$ cat src/rtl/scan_bist_ctrl.sv
// Logic-BIST scan controller: LFSR-driven pattern load, single capture cycle,
// MISR compaction of the scan-out stream and capture POs, golden compare.
module scan_bist_ctrl #(
  parameter int          CHAIN_LEN = 14,
  parameter int          NUM_PI    = 3,
  parameter int          NUM_PO    = 6,
  parameter int          PAT_W     = 8,
  parameter logic [15:0] LFSR_SEED = 16'hACE1
) (
  input  logic              CK,
  input  logic              RST,
  input  logic              start,
  input  logic [PAT_W-1:0]  num_patterns,
  input  logic [15:0]       golden_sig,
  input  logic              scan_out,
  input  logic [NUM_PO-1:0] po,
  output logic              scan_en,
  output logic              scan_in,
  output logic [NUM_PI-1:0] pi,
  output logic              busy,
  output logic              done,
  output logic              pass,
  output logic [15:0]       signature
);

  localparam int SC_W = $clog2(CHAIN_LEN);
  localparam logic [SC_W-1:0] SHIFT_LAST = SC_W'(CHAIN_LEN - 1);

  typedef enum logic [2:0] {
    ST_IDLE    = 3'd0,
    ST_SHIFT   = 3'd1,
    ST_CAPTURE = 3'd2,
    ST_UNLOAD  = 3'd3,
    ST_DONE    = 3'd4
  } state_t;

  function automatic logic [15:0] lfsr_next(input logic [15:0] l);
    return {l[0] ^ l[2] ^ l[3] ^ l[5], l[15:1]};
  endfunction

  function automatic logic [15:0] misr_next(input logic [15:0] m, input logic [15:0] d);
    return {m[14:0], 1'b0} ^ (m[15] ? 16'h6801 : 16'h0000) ^ d;
  endfunction

  state_t              state_r;
  logic [15:0]         lfsr_r;
  logic [15:0]         misr_r;
  logic [15:0]         golden_r;
  logic [PAT_W-1:0]    n_r;
  logic [PAT_W-1:0]    pat_cnt_r;
  logic [SC_W-1:0]     shift_cnt_r;
  logic                first_load_r;
  logic                scan_en_r;
  logic                scan_in_r;
  logic [NUM_PI-1:0]   pi_r;
  logic                busy_r;
  logic                done_r;
  logic                pass_r;
  logic [15:0]         signature_r;

  logic [15:0]         misr_in_s;
  logic                misr_en_s;
  logic [15:0]         misr_nxt_s;
  logic [PAT_W-1:0]    pat_cnt_inc_s;

  assign pat_cnt_inc_s = pat_cnt_r + PAT_W'(1);

  // MISR input selection; the first load's shift-out is unknown chain content and is skipped
  always_comb begin
    misr_in_s = 16'h0000;
    misr_en_s = 1'b0;
    case (state_r)
      ST_SHIFT: begin
        misr_in_s = {15'h0000, scan_out};
        misr_en_s = ~first_load_r;
      end
      ST_CAPTURE: begin
        misr_in_s = {{(16-NUM_PO){1'b0}}, po};
        misr_en_s = 1'b1;
      end
      ST_UNLOAD: begin
        misr_in_s = {15'h0000, scan_out};
        misr_en_s = 1'b1;
      end
      default: begin
        misr_in_s = 16'h0000;
        misr_en_s = 1'b0;
      end
    endcase
    if (misr_en_s) begin
      misr_nxt_s = misr_next(misr_r, misr_in_s);
    end else begin
      misr_nxt_s = misr_r;
    end
  end

  // Control FSM; scan_in is registered one step ahead so the LFSR runs one state in front of it
  always_ff @(posedge CK or posedge RST) begin
    if (RST) begin
      state_r      <= ST_IDLE;
      lfsr_r       <= LFSR_SEED;
      misr_r       <= 16'h0000;
      golden_r     <= 16'h0000;
      n_r          <= '0;
      pat_cnt_r    <= '0;
      shift_cnt_r  <= '0;
      first_load_r <= 1'b0;
      scan_en_r    <= 1'b0;
      scan_in_r    <= 1'b0;
      pi_r         <= '0;
      busy_r       <= 1'b0;
      done_r       <= 1'b0;
      pass_r       <= 1'b0;
      signature_r  <= 16'h0000;
    end else begin
      misr_r <= misr_nxt_s;
      done_r <= 1'b0;
      case (state_r)
        ST_IDLE: begin
          if (start) begin
            n_r         <= num_patterns;
            golden_r    <= golden_sig;
            pat_cnt_r   <= '0;
            shift_cnt_r <= '0;
            misr_r      <= 16'h0000;
            if (num_patterns != '0) begin
              state_r      <= ST_SHIFT;
              scan_in_r    <= LFSR_SEED[0];
              lfsr_r       <= lfsr_next(LFSR_SEED);
              first_load_r <= 1'b1;
              scan_en_r    <= 1'b1;
              busy_r       <= 1'b1;
              pass_r       <= 1'b0;
              signature_r  <= 16'h0000;
            end else begin
              state_r     <= ST_DONE;
              lfsr_r      <= LFSR_SEED;
              done_r      <= 1'b1;
              signature_r <= 16'h0000;
              pass_r      <= (golden_sig == 16'h0000);
            end
          end else begin
            state_r <= ST_IDLE;
          end
        end
        ST_SHIFT: begin
          if (shift_cnt_r == SHIFT_LAST) begin
            state_r     <= ST_CAPTURE;
            shift_cnt_r <= '0;
            scan_en_r   <= 1'b0;
            scan_in_r   <= 1'b0;
            pi_r        <= lfsr_r[NUM_PI:1];
          end else begin
            shift_cnt_r <= shift_cnt_r + SC_W'(1);
            scan_in_r   <= lfsr_r[0];
            lfsr_r      <= lfsr_next(lfsr_r);
          end
        end
        ST_CAPTURE: begin
          pat_cnt_r    <= pat_cnt_inc_s;
          first_load_r <= 1'b0;
          scan_en_r    <= 1'b1;
          if (pat_cnt_inc_s == n_r) begin
            state_r   <= ST_UNLOAD;
            scan_in_r <= 1'b0;
          end else begin
            state_r   <= ST_SHIFT;
            scan_in_r <= lfsr_r[0];
            lfsr_r    <= lfsr_next(lfsr_r);
          end
        end
        ST_UNLOAD: begin
          if (shift_cnt_r == SHIFT_LAST) begin
            state_r     <= ST_DONE;
            shift_cnt_r <= '0;
            scan_en_r   <= 1'b0;
            busy_r      <= 1'b0;
            done_r      <= 1'b1;
            signature_r <= misr_nxt_s;
            pass_r      <= (misr_nxt_s == golden_r);
          end else begin
            shift_cnt_r <= shift_cnt_r + SC_W'(1);
          end
        end
        ST_DONE: begin
          state_r <= ST_IDLE;
        end
        default: begin
          state_r   <= ST_IDLE;
          scan_en_r <= 1'b0;
          busy_r    <= 1'b0;
        end
      endcase
    end
  end

  assign scan_en   = scan_en_r;
  assign scan_in   = scan_in_r;
  assign pi        = pi_r;
  assign busy      = busy_r;
  assign done      = done_r;
  assign pass      = pass_r;
  assign signature = signature_r;

endmodule

$ cat config.mk
export PLATFORM = asap7
export DESIGN_NAME = scan_bist_ctrl
export DESIGN_NICKNAME = d
export VERILOG_FILES = /design/src/rtl/scan_bist_ctrl.sv
export SDC_FILE = /design/constraint.sdc
export NUM_CORES = 1
export LEC_CHECK = 0
export ABC_AREA = 1
export BUFFER_PORTS_ARGS = -buffer_cell BUFx2_ASAP7_75t_R
export CAP_MARGIN = 40
export CELL_PAD_IN_SITES_DETAIL_PLACEMENT = 1
export CELL_PAD_IN_SITES_GLOBAL_PLACEMENT = 2
export CORE_MARGIN = 2
export CORE_UTILIZATION = 44
export CORNER = WC
export DETAILED_ROUTE_END_ITERATION = 10
export GPL_ROUTABILITY_DRIVEN = 0
export GPL_TIMING_DRIVEN = 0
export PLACE_DENSITY = 0.89
export SYNTH_ARGS = -nofsm -noshare
export SYNTH_HDL_FRONTEND = slang
export SYNTH_SLANG_ARGS = --single-unit
$ cat constraint.sdc
# times in ps, capacitances in fF
create_clock -name CK -period 1990 [get_ports CK]
set_clock_uncertainty 15 [all_clocks]
set_input_delay 298.5 -clock CK [delete_from_list [all_inputs] [get_ports CK]]
set_output_delay 298.5 -clock CK [all_outputs]
set_load 10 [all_outputs]
; After elaboration in Yosys (flattened, before gate mapping)
; Cells that the tools add are included.
[totals]
regBits = 96
inputBits = 34
out_inout_bits = 24
elab_cells = 102
[op_classes]
add_sub_neg = 2
eq_ne = 14
muxes = 42
bitwise_logic = 8
n_reduce_logical = 21
[ops]
columns = cell, n
row1 = $mux 16, 9
row2 = $pmux 16 s3, 1
row3 = $pmux 16 s2, 1
row4 = $eq 16x16->1, 1
row5 = $logic_not 16->1, 1
row6 = $pmux 8 s2, 1
row7 = $xor 16x15->16, 1
row8 = $xor 16x16->16, 1
row9 = $mux 15, 1
row10 = $mux 3, 4
row11 = $ne 2x2->1 const B, 6
row12 = $pmux 3 s4, 1
row13 = $pmux 6 s2, 1
row14 = $reduce_and 4->1, 3
row15 = $mux 1, 11
row16 = $reduce_and 2->1, 5
row17 = $reduce_and 3->1, 3
row18 = $add 8x1->8 const B, 1
row19 = $eq 8x8->1, 1
row20 = $mux 4, 2
row21 = $mux 8, 1
row22 = $pmux 1 s2, 4
row23 = $pmux 4 s2, 1
row24 = $reduce_bool 8->1, 1
row25 = 16 further kinds, 25

; Depth between registers and ports, before layout
; Gate-level depths: netlist of the first run.
[logic_depth]
depth_word = 8
ltp_mapped = 15
ltp_nobuf = 13

; Least setup slack after synthesis of the first run
; Ideal clock, no wire load.
[synth_timing]
path_kind = reg-to-reg
from = reg pat_cnt_r[2]
to = reg lfsr_r[10]
setup_time_ps = 35.1
t_arrival_ps = 539.2
t_required_ps = 1939.9
path_slack_ps = 1400.7
path_stages_with_launch = 11
path_buffers = 1
synth_period_minus_slack_ps = 589.3
path_cell_list = DFFASRHQNx1 INVx1 NAND3x2 NOR3x2 XOR2x1 XOR2x2 NOR2x1 NAND3x2 BUFx3 AOI21x1 NOR2x2
[synth_via]
elab_chain_len = 4
[synth_lines]
columns = element, line
row1 = "start, declared", 50  ; logic [PAT_W-1:0] pat_cnt_r;
row2 = "start signal, assigned", 160  ; pat_cnt_r <= pat_cnt_inc_s;
row3 = $add 8x1->8, 66  ; assign pat_cnt_inc_s = pat_cnt_r + PAT_W'(1);
row4 = $eq 8x8->1, 163  ; if (pat_cnt_inc_s == n_r) begin
row5 = $ne 2x2->1 (no line), --
row6 = $reduce_and 4->1 (no line), --
row7 = "end signal, assigned", 129  ; lfsr_r <= lfsr_next(LFSR_SEED);
row8 = "end signal, assigned", 156  ; lfsr_r <= lfsr_next(lfsr_r);
row9 = "end signal, assigned", 169  ; lfsr_r <= lfsr_next(lfsr_r);
row10 = "end, declared", 46  ; logic [15:0] lfsr_r;
; No other way between the ends.
; A chain may end at the register's enable or synchronous reset.

; Worst setup path after layout of the first run
[layout_timing]
from = reg state_r[1]
to = reg signature_r[2] (netlist: signature[2])
[layout_via]
elab_chain_len = 7
word_cells_on_any_way = 16
cone_classes = eq/ne (5) / mux (5) / bitwise (1) / reduce/logical (5)
[layout_lines]
columns = element, line
row1 = "start, declared", 45  ; state_t state_r;
row2 = "start signal, assigned", 100  ; state_r <= ST_IDLE;
row3 = "start signal, assigned", 127  ; state_r <= ST_SHIFT;
row4 = "start signal, assigned", 136  ; state_r <= ST_DONE;
row5 = $eq 3x2->1 or $eq 3x1->1 (tied branches), "72, 118"
row6 = $reduce_or 2->1 (no line), --
row7 = $pmux 6 s2, 72  ; case (state_r)
row8 = $xor 16x16->16, 42  ; return {m[14:0], 1'b0} ^ (m[15] ? 16'h6801 : 16'h0000) ^ d;
row9 = $mux 16, 90  ; if (misr_en_s) begin
row10 = $mux 16, 173  ; if (shift_cnt_r == SHIFT_LAST) begin
row11 = $pmux 16 s2, 118  ; case (state_r)
row12 = "end signal, assigned", 179  ; signature_r <= misr_nxt_s;
row13 = "end, declared", 59  ; logic [15:0] signature_r;
; Parallel ways exist; a longest one is shown, timed or not. The select of a mux whose other input is x is not followed.

==> results of run 1 <==
## logic make-up (layout without fill, tap and decap cells)
| kind of cell | Yosys count | after routing | synth area share |
|---|---|---|---|
| other | 1 | 96 | 0.000483 |
| and+or+nand+nor | 224 | 224 | 0.263 |
| xor gates and xnor gates | 22 | 22 | 0.0393 |
| AOI/OAI and AO/OA | 165 | 165 | 0.197 |
| buffers and inverters | 166 | 241 | 0.0988 |
| DFF | 96 | 96 | 0.402 |
## power groups by stage
stage          combinational [mW]  sequential [mW]  clock (mW)
5_1_grt                     0.207           0.0875      0.0273
6_report                    0.197           0.0862      0.0256
3_3_place_gp                0.194           0.0876           0
3_5_place_dp                0.198           0.0876           0
2_1_floorplan               0.173           0.0856           0
4_1_cts                     0.198           0.0863      0.0258
## cell usage in the layout, fill, tap and decap left out, types with 2 or more instances in the layout
master                   synthesis  layout
TIEHIx1_ASAP7_75t_R              1      96
NOR3x2_ASAP7_75t_R               2       2
OA211x2_ASAP7_75t_R              2       2
AOI21x1_ASAP7_75t_R             50      50
DFFASRHQNx1_ASAP7_75t_R         96      96
NOR2x2_ASAP7_75t_R              23      23
AND3x1_ASAP7_75t_R              16      16
BUFx12f_ASAP7_75t_R              2       2
INVx4_ASAP7_75t_R                0       3
INVx2_ASAP7_75t_R                2       2
NAND2x1_ASAP7_75t_R             49      49
XOR2x2_ASAP7_75t_R              20      20
NOR2x1_ASAP7_75t_R              82      82
NOR3x1_ASAP7_75t_R               2       2
BUFx4f_ASAP7_75t_R               2       2
AO22x1_ASAP7_75t_R              13      13
NAND3x1_ASAP7_75t_R             21      21
BUFx16f_ASAP7_75t_R              0       2
AND2x2_ASAP7_75t_R              17      17
AO32x1_ASAP7_75t_R              10      10
OAI21x1_ASAP7_75t_R             27      27
AO21x1_ASAP7_75t_R              52      52
BUFx4_ASAP7_75t_R                0       9
BUFx2_ASAP7_75t_R               26      83
OR3x1_ASAP7_75t_R                2       2
OA21x2_ASAP7_75t_R              10      10
NAND3x2_ASAP7_75t_R              3       3
XOR2x1_ASAP7_75t_R               2       2
INVx3_ASAP7_75t_R                0       3
AND4x1_ASAP7_75t_R               3       3
INVx6_ASAP7_75t_R                1       2
BUFx3_ASAP7_75t_R                3       3
OR4x1_ASAP7_75t_R                2       2
INVx1_ASAP7_75t_R              129     128
OR5x1_ASAP7_75t_R                2       2
## metal layers
| metal | GRT usage | vias up | routed length [um] |
|---|---|---|---|
| M2 | 0.171 | 3495 | 851 |
| M6 | 0 | 0 | 0 |
| M5 | 0.0184 | 0 | 44 |
| M4 | 0.0158 | 38 | 128 |
| M3 | 0.146 | 248 | 967 |
| M1 | - | 2346 | - |
| M7 | 0 | - | 0 |
## final cells by class
cell class	instances	area (sq um)
plain buffers	34	3.06
clock buffers	10	1.12
clock inverters	6	0.510
fillers	1417	96.0
inverters	132	5.92
multi-input cells	411	45.1
flip-flops and latches	96	36.4
well taps	104	3.03
tie cells	96	4.20
repair buffers	59	4.80
## stage by stage
stage | setup slack (ps) | power (mW) | hold WS, ps | std cells | area (sq um)
floorplan | 1072 | 0.258 | 83.6 | 769 | 94.7
global placement | 860 | 0.282 | 85.3 | 930 | 102
detailed placement | 1295 | 0.285 | 85.7 | 932 | 103
CTS | 1349 | 0.310 | 86.0 | 948 | 104
global route | 1321 | 0.322 | 89.1 | 948 | 104
finish | 1348 | 0.308 | 84.7 | 948 | 104
## critical path, cell delays in order, from the launching register on
cell and delay [ps]:
DFFASRHQNx1_ASAP7_75t_R 134, INVx1_ASAP7_75t_R 70, NOR2x1_ASAP7_75t_R 72, NAND2x1_ASAP7_75t_R 63, INVx1_ASAP7_75t_R 69, NOR2x1_ASAP7_75t_R 79, BUFx2_ASAP7_75t_R 68, AO22x1_ASAP7_75t_R 44
## state kept, by name, summed over array words and instances, names as in the netlist, 3 cells and up
signal       flops
shift_cnt_r      4
state_r          3
pat_cnt_r        8
lfsr_r          16
pi               3
signature       16
n_r              8
golden_r        16
misr_r          16
## final timing paths
kind                                    start            end  slack (ps)  cells after the start
worst min-delay path            signature[11]  signature[11]          85                      2
min in group asynchronous                 RST     lfsr_r[12]         207                      2
worst min register to register  signature[11]  signature[11]          85                      2
worst max register to register     state_r[1]   signature[2]        1348                      7
max in group asynchronous                 RST      lfsr_r[0]        1626                      3
worst max-delay path               state_r[1]   signature[2]        1348                      7
==> flow_results.org, run 1 <==
** Run status
- The flow ran to the end, and the final reports show no timing, DRC or antenna violations.

** Worst setup path
- Of all nets on the critical path, the largest fanout is 10.
- The critical path in this run is classified as flip-flop to flip-flop.
- STA classifies the critical path startpoint as a flip-flop.
- Setup crit end kind :: flip-flop
- Critical Path RT :: just over 2000 ps
- STA puts the critical path data arrival time at approximately 700 ps.

** Floorplanning
- The die covers ~340 sq um.
- The core region is ~200 sq um.
- Pin placement for this block handled 58 I/O pins.
- Cell Rows :: 52
- The die is 18.3 um wide.
- The floorplan step set the die height to about 18 um.
- Initial standard-cell utilization of the core :: 0.452

** Finish
- Share of cells above drive strength 1 :: 0.226
- Utilization of the core after routing :: 0.520
- Nets :: slightly below 900
- # diodes :: 0
- Syn-to-layout area delta :: 15.1%

** Timing
- Hold violation count in the final report :: 0
- Worst-Margin Slew :: approximately 150 ps
- Maximum achievable frequency :: around 1600 MHz
- RSZ-0062 raised after global routing :: no
- Post-route clock period utilization :: 0.322
- Time the final worst path needs with I/O delays and setup :: around 640 ps
- Number of setup violations in the final report :: 0
- After routing, the total negative slack on setup checks comes to 0 ps.
- Max-slew violation total from the final report :: 0
- Worst-case headroom to the max-slew limit :: 0.519

** Power and ir drop
- Relative contribution of sequential cells to total power :: 0.279
- Switching fraction of total power :: 0.482
- Net switching power :: approximately 0.15 mW
- Logic gate share of total power :: 0.638
- In this run the static leakage power is between 900 and 1000 nW.
- The worst-case IR drop observed on VDD is 0.753 mV.
- Of the total power, the clock network draws 0.083.
- Internal power component :: between 0.15 and 0.2 mW
- Total power per unit cell area :: ~3000 nW/um^2

** Detailed routing
- Number of vias after detailed routing :: approximately 6k
- Routed len/inst :: 2.10 um
- The final layout contains routed wiring with a total length of between 1500 and 2000 um.
- In the routed layout, each cell is associated on average with a via count of roughly 6.5.
- The first detailed-routing pass ran for 3 iterations.
- 1st-iter DRT viols :: roughly 140
- In this run the remaining antenna-violating nets after routing total 0.
- Total DRC errors in the routed layout :: 0

** Clock network
- The clock passes through at most 2 buffers.
- Clock latency on the worst-skew pair, taken at its later pin, is 100 ps.
- Number of buffers inserted during clock tree synthesis :: 9
- In this run, post-CTS repair resized a total of 0 instances.
- Clock Pin Slew Worst Setup and Hold Paths :: between 40 and 50 ps
- After clock tree synthesis, the flow added hold-fix buffers numbering 0.
- After clock tree synthesis, the setup repair step added 0 buffers.
- CTS tree :: built
- H-tree level count :: 3
- Number of clock sinks :: 96
- Clock Tree Root :: BUFx4_ASAP7_75t_R

** Synth
- For this run, the number of Yosys warnings is 1.
- Cell types with the largest area share after synthesis :: DFFASRHQNx1_ASAP7_75t_R, NOR2x1_ASAP7_75t_R, AOI21x1_ASAP7_75t_R
- Leading post-synthesis cells by instance count :: INVx1_ASAP7_75t_R, DFFASRHQNx1_ASAP7_75t_R, NOR2x1_ASAP7_75t_R
- Fraction of registers with async set/reset :: 1.00
- Synthesis inferred 96 register bits.
- Synthesis instantiated 33 different standard cells from the library.
- In this run the cell area of the synthesized design comes to slightly above 90 sq um.
- By instance count, the leading cell after synthesis is INVx1_ASAP7_75t_R.
- Gate Count Post-Synth :: approximately 670
- Fraction of the yosys area taken by sequential cells :: 0.402
- Syn avg cell area :: around 0.13 sq um
- For this run, the leading register cell type out of synthesis is DFFASRHQNx1_ASAP7_75t_R.
- Library cell occupying the most area in the post-synthesis netlist :: DFFASRHQNx1_ASAP7_75t_R
- Area share of the largest cell type after synthesis :: 0.402

** Place
- The HPWL after detailed placement is roughly 1600 um.
- Port-buffer cells :: 57

** Run
- Max-cap violations in this run came to 0.

** Worst hold path
- The worst hold path belongs to the class flip-flop to flip-flop.

** GRT
- Via count of the first global-routing pass :: between 5k and 6k
- Largest net degree at the start of global routing :: 39
- GRT Resource Usage Total :: 0.0723
- First-pass GRT wire length :: 3130 um
- After global routing the overflow that remains totals 0.
(Power assumes the default switching activity.)
==> run 2: changes to the inputs <==
==> config.mk (replaced) <==
export PLATFORM = asap7
export DESIGN_NAME = scan_bist_ctrl
export DESIGN_NICKNAME = d
export VERILOG_FILES = /design/src/rtl/scan_bist_ctrl.sv
export SDC_FILE = /design/constraint.sdc
export NUM_CORES = 1
export LEC_CHECK = 0
export ABC_AREA = 0
export BUFFER_PORTS_ARGS = -buffer_cell BUFx2_ASAP7_75t_R
export CAP_MARGIN = 40
export CELL_PAD_IN_SITES_DETAIL_PLACEMENT = 1
export CELL_PAD_IN_SITES_GLOBAL_PLACEMENT = 2
export CORE_MARGIN = 2
export CORE_UTILIZATION = 41
export CORNER = WC
export DETAILED_ROUTE_END_ITERATION = 10
export GPL_ROUTABILITY_DRIVEN = 0
export GPL_TIMING_DRIVEN = 0
export PLACE_DENSITY = 0.82
export SYNTH_ARGS = -nofsm -noshare
export SYNTH_HDL_FRONTEND = slang
export SYNTH_SLANG_ARGS = --single-unit
==> constraint.sdc (replaced) <==
# times in ps, capacitances in fF
create_clock -name CK -period 660 [get_ports CK]
set_clock_uncertainty 15 [all_clocks]
set_input_delay 99 -clock CK [delete_from_list [all_inputs] [get_ports CK]]
set_output_delay 99 -clock CK [all_outputs]
set_load 10 [all_outputs]
==> run 2 against run 1 <==
  * Final cell count shrank 17%
  * Utilization shrank 2.5 points
  * Clock power grew to 3.1 times the previous value
  * Synthesized cell count shrank 23%
  * Sequential share of layout area grew 4.9 points
  * Combinational power grew to 2.8 times the previous value
  * Design area shrank 12%
  * Area after synthesis shrank 14%
  * Sequential power grew to 3.2 times the previous value
  * Worst setup slack lost 1300 ps
  * Clock-buffer cell count grew 1
  * Power grew to 2.9 times the previous value
  * Critical endpoint is now pass
  * Highest routed layer unchanged
==> flow_results.org, run 2 <==
** Run status
- The flow ran to the end, and the final reports show no timing, DRC or antenna violations.

** Clock network
- Number of buffers inserted during clock tree synthesis :: 9
- Clock-pin slew was measured on the worst setup and hold paths at between 40 and 50 ps.
- The tree is rooted in a BUFx4_ASAP7_75t_R.
- The H-tree generated during clock tree synthesis spans 3 levels.
- After clock tree synthesis, the repair step resized 0 gates.
- Insertion delay of the later-clocked pin in the worst-skew pair :: 98 ps
- Hold-fix buffer count after cts :: 0
- Maximum buffer depth of the clock tree :: 2
- Post-CTS setup buffer count :: 0
- CTS tree :: built
- Number of clock sinks :: between 90 and 100

** Floorplanning
- Core Region :: around 180 sq um
- Horizontal die dimension :: between 15 and 20 um
- The initialized floorplan defines 50 standard-cell rows.
- The die is between 15 and 20 um tall.
- The die covers 316 sq um.
- The initial utilization of the core area, before any placement, comes to 0.421.
- For this design the top-level I/O count stands at 58.

** Detailed routing
- The first TritonRoute pass finished after 2 iterations.
- The first routing iteration left about 140 violations.
- Wire segments on M3 add up to around 840 um in the final route.
- Dividing the detail-routed wire length by the instance count gives between 2 and 2.5 um.
- Number of vias after detailed routing :: between 5k and 6k
- In the routed layout, each cell is associated on average with a via count of ~6.8.
- The routed design uses 129 um of M4 wire.
- Drt total wl :: 1760 um
- For this run, design rule violations remaining after detail routing come to 0.
- The detail route stage leaves a number of antenna-violating nets equal to 0.
- For this block, wires on M2 add up to 736 um.

** Worst setup path
- Critical path type :: flip-flop to flip-flop
- Worst r2r src :: state_r[2]
- Data arrives at the worst endpoint at 642 ps.
- STA classifies the critical path startpoint as a flip-flop.
- STA puts the critical path data required time at between 700 and 800 ps.
- Along the worst path, the maximum fanout reaches 9.
- Slowest cell on crit path :: DFFASRHQNx1_ASAP7_75t_R
- The most critical setup path has its startpoint at state_r[2].
- Reg2Reg Depth :: 8
- Worst reg2reg endpoint :: pass
- For this run, the slowest stage of the critical path takes roughly 120 ps.
- Reg-to-reg setup timing slack :: 75 ps
- The worst setup path is captured at a flip-flop.
- Critical path cell sequence :: INVx1, OR5x1, BUFx3, NAND2x2, OA21x2, OA211x2, AND4x1, AO31x2

** Place
- Port-buffer cells :: 57
- Detailed placement finished with a half-perimeter wire length of 1370 um.
- Before CTS, the worst setup slack after placement is about 84 ps.

** Run
- Across the run, the number of max-cap violations was 0.

** GRT
- For this run, global-route usage on M2 was measured as 0.161.
- Via count of the first global-routing pass :: between 5k and 6k
- The total overflow left after global routing is 0.
- Largest net degree at the start of global routing :: 35
- For this run, the total global-route usage over all layers was measured as 0.0673.
- GR M4 Demand/Resource :: 0.0202
- Most Used Layer, Global Route :: M2
- First-pass GRT wire length :: between 2000 and 3000 um
- For this run, global-route usage on M3 was measured as 0.128.

** Finish
- Relative to the synthesized area, the layout overhead comes to 17.7%.
- In the final layout, the share of cells above drive strength 1 is 0.342.
- Utilization of the core after routing :: 0.496
- After the last flow step, the layout net total stands at approximately 720.
- Commonest cells after routing, fill and taps aside :: DFFASRHQNx1_ASAP7_75t_R, TIEHIx1_ASAP7_75t_R, BUFx2_ASAP7_75t_R, OA21x2_ASAP7_75t_R, INVx1_ASAP7_75t_R
- The number of antenna diodes in the final layout is 0.
- Filler cell count :: about 1.3k

** Power and ir drop
- The share of total power dissipated in the clock network is 0.088.
- Internal power component :: 0.508 mW
- The share of total power dissipated in combinational logic is 0.604.
- Net switching power :: between 0.3 and 0.4 mW
- Worst ir drop on vdd :: about 2.4 mV
- The analysis attributes to cell leakage a power of roughly 850 nW.
- Relative contribution of sequential cells to total power :: 0.307
- In this run the power density over the cells is about 10000 nW/um^2.
- Switching fraction of total power :: 0.434

** Synth
- After synthesis, the netlist uses 38 different library cells.
- Fraction of the yosys area taken by sequential cells :: 0.468
- The mapped netlist covers 77.7 sq um.
- Fraction of registers with async set/reset :: 1.00
- Of the total synthesized cell area, the portion taken by full adders, half adders and majority gates is 0.
- The cell count after synthesis came out at between 500 and 600.
- For this run, the number of Yosys warnings is 1.
- Compound-Gate Fraction of Synth Area :: 0.215
- Of the total synthesized cell area, the portion taken by AND, OR, NAND and NOR gates is 0.179.
- In this run the mean area of a mapped cell was roughly 0.15 sq um.
- In this run, synthesis produced a sequential element count of 96.
- Yosys instantiated no cell more often than DFFASRHQNx1_ASAP7_75t_R.
- By area the synthesized netlist is led by DFFASRHQNx1_ASAP7_75t_R, OA21x2_ASAP7_75t_R, XNOR2x2_ASAP7_75t_R.
- Area share of the largest cell type after synthesis :: 0.468
- Leading post-synthesis cells by instance count :: DFFASRHQNx1_ASAP7_75t_R, OA21x2_ASAP7_75t_R, INVx1_ASAP7_75t_R
- Xor and xnor area share after synthesis :: 0.0790
- Library cell occupying the most area in the post-synthesis netlist :: DFFASRHQNx1_ASAP7_75t_R
- By area, the combinational part of the netlist is dominated by compound AO/OA/AOI/OAI gates.
- The most used flip-flop cell after synthesis is DFFASRHQNx1_ASAP7_75t_R.

** Timing
- Setup slack on the critical path of the routed design comes to 75.1 ps.
- Hold violation count in the final report :: 0
- Max-slew violation total from the final report :: 0
- Setup TNS :: 0 ps
- The worst path in the final design needs a cycle of 585 ps, including I/O delays and setup.
- In the finished design, the share of the clock period the worst path needs comes to 0.886.
- Maximum achievable frequency :: ~1700 MHz
- Setup repair after global routing left no endpoint under its margin.
- Setup violations remaining at the end of the flow were counted as 0.
- Worst-case headroom to the max-slew limit :: 0.592
- Worst-Margin Slew :: ~130 ps

** Worst hold path
- The worst hold path passes through 2 cells.
- The path with the worst hold slack has its endpoint at n_r[3].
- Hold Path Origin :: num_patterns[3]
- The path class of the tightest hold or removal check is input pin to flip-flop.
==> run 2: changes by cell type after synthesis, sizes merged, moves of 23 or more <==
cell / delta
NOR2: -80
OA21: +43
AOI21: -39
INV: -80
NAND3: -23
XNOR2: +31
==> run 2: through the flow <==
step | std cells | power, mW | area (sq um) | hold WS, ps
2_1_floorplan | 611 | 0.743 | 81.9 | 64.5
5_1_grt | 787 | 0.935 | 91.4 | 3.96
4_1_cts | 786 | 0.903 | 91.3 | 2.37
3_5_place_dp | 770 | 0.825 | 89.6 | 68.5
6_report | 787 | 0.899 | 91.4 | 13.7
3_3_place_gp | 768 | 0.817 | 88.9 | 67.9
==> run 2: worst max path at each step <==
stage / end / slack, ps / cells past startpoint
after floorplan: lfsr_r[2] / 138 / 9
after global placement: pass / 86 / 8
after CTS: pass / 79 / 8
final: pass / 75 / 8
after detailed placement: pass / 84 / 8
after global routing: pass / 67 / 8
==> run 2: routing by layer <==
metal | vias to the layer above | part of all wire
M1 | 1968 | -
M2 | 3104 | 0.42
M3 | 210 | 0.48
M4 | 39 | 0.074
M5 | 0 | 0.027
M6 | 0 | 0
M7 | - | 0
==> run 2: critical path: cells and delay by family (launching register included) <==
kind | cells | cell delay [ps]
buffers and inverters | 2 | 109
DFF | 1 | 121
and+or+nand+nor | 3 | 184
AOI/OAI and AO/OA | 3 | 122
==> run 2: power groups by stage <==
stage | sequential [mW] | clock [mW] | combinational [mW]
floorplan | 0.271 | 0 | 0.472
global placement | 0.280 | 0 | 0.537
detailed placement | 0.280 | 0 | 0.545
CTS | 0.277 | 0.0807 | 0.546
global route | 0.281 | 0.0848 | 0.569
finish | 0.276 | 0.0795 | 0.543
==> run 2: logic make-up after synthesis <==
family,Yosys count
xor gates and xnor gates,38
buffers and inverters,81
and+or+nand+nor,152
DFF,96
AOI/OAI and AO/OA,148
other,1
==> run 2: cell type report <==
cell class              count  area (sq um)  share of cell area
well taps                 100          2.92              0.0319
repair buffers             60          4.87              0.0533
clock inverters             5         0.481             0.00526
inverters                  52          2.32              0.0254
plain buffers              29          2.26              0.0247
flip-flops and latches     96          36.4               0.398
clock buffers              11          1.27              0.0139
tie cells                  96          4.20              0.0459
multi-input cells         338          36.7               0.402
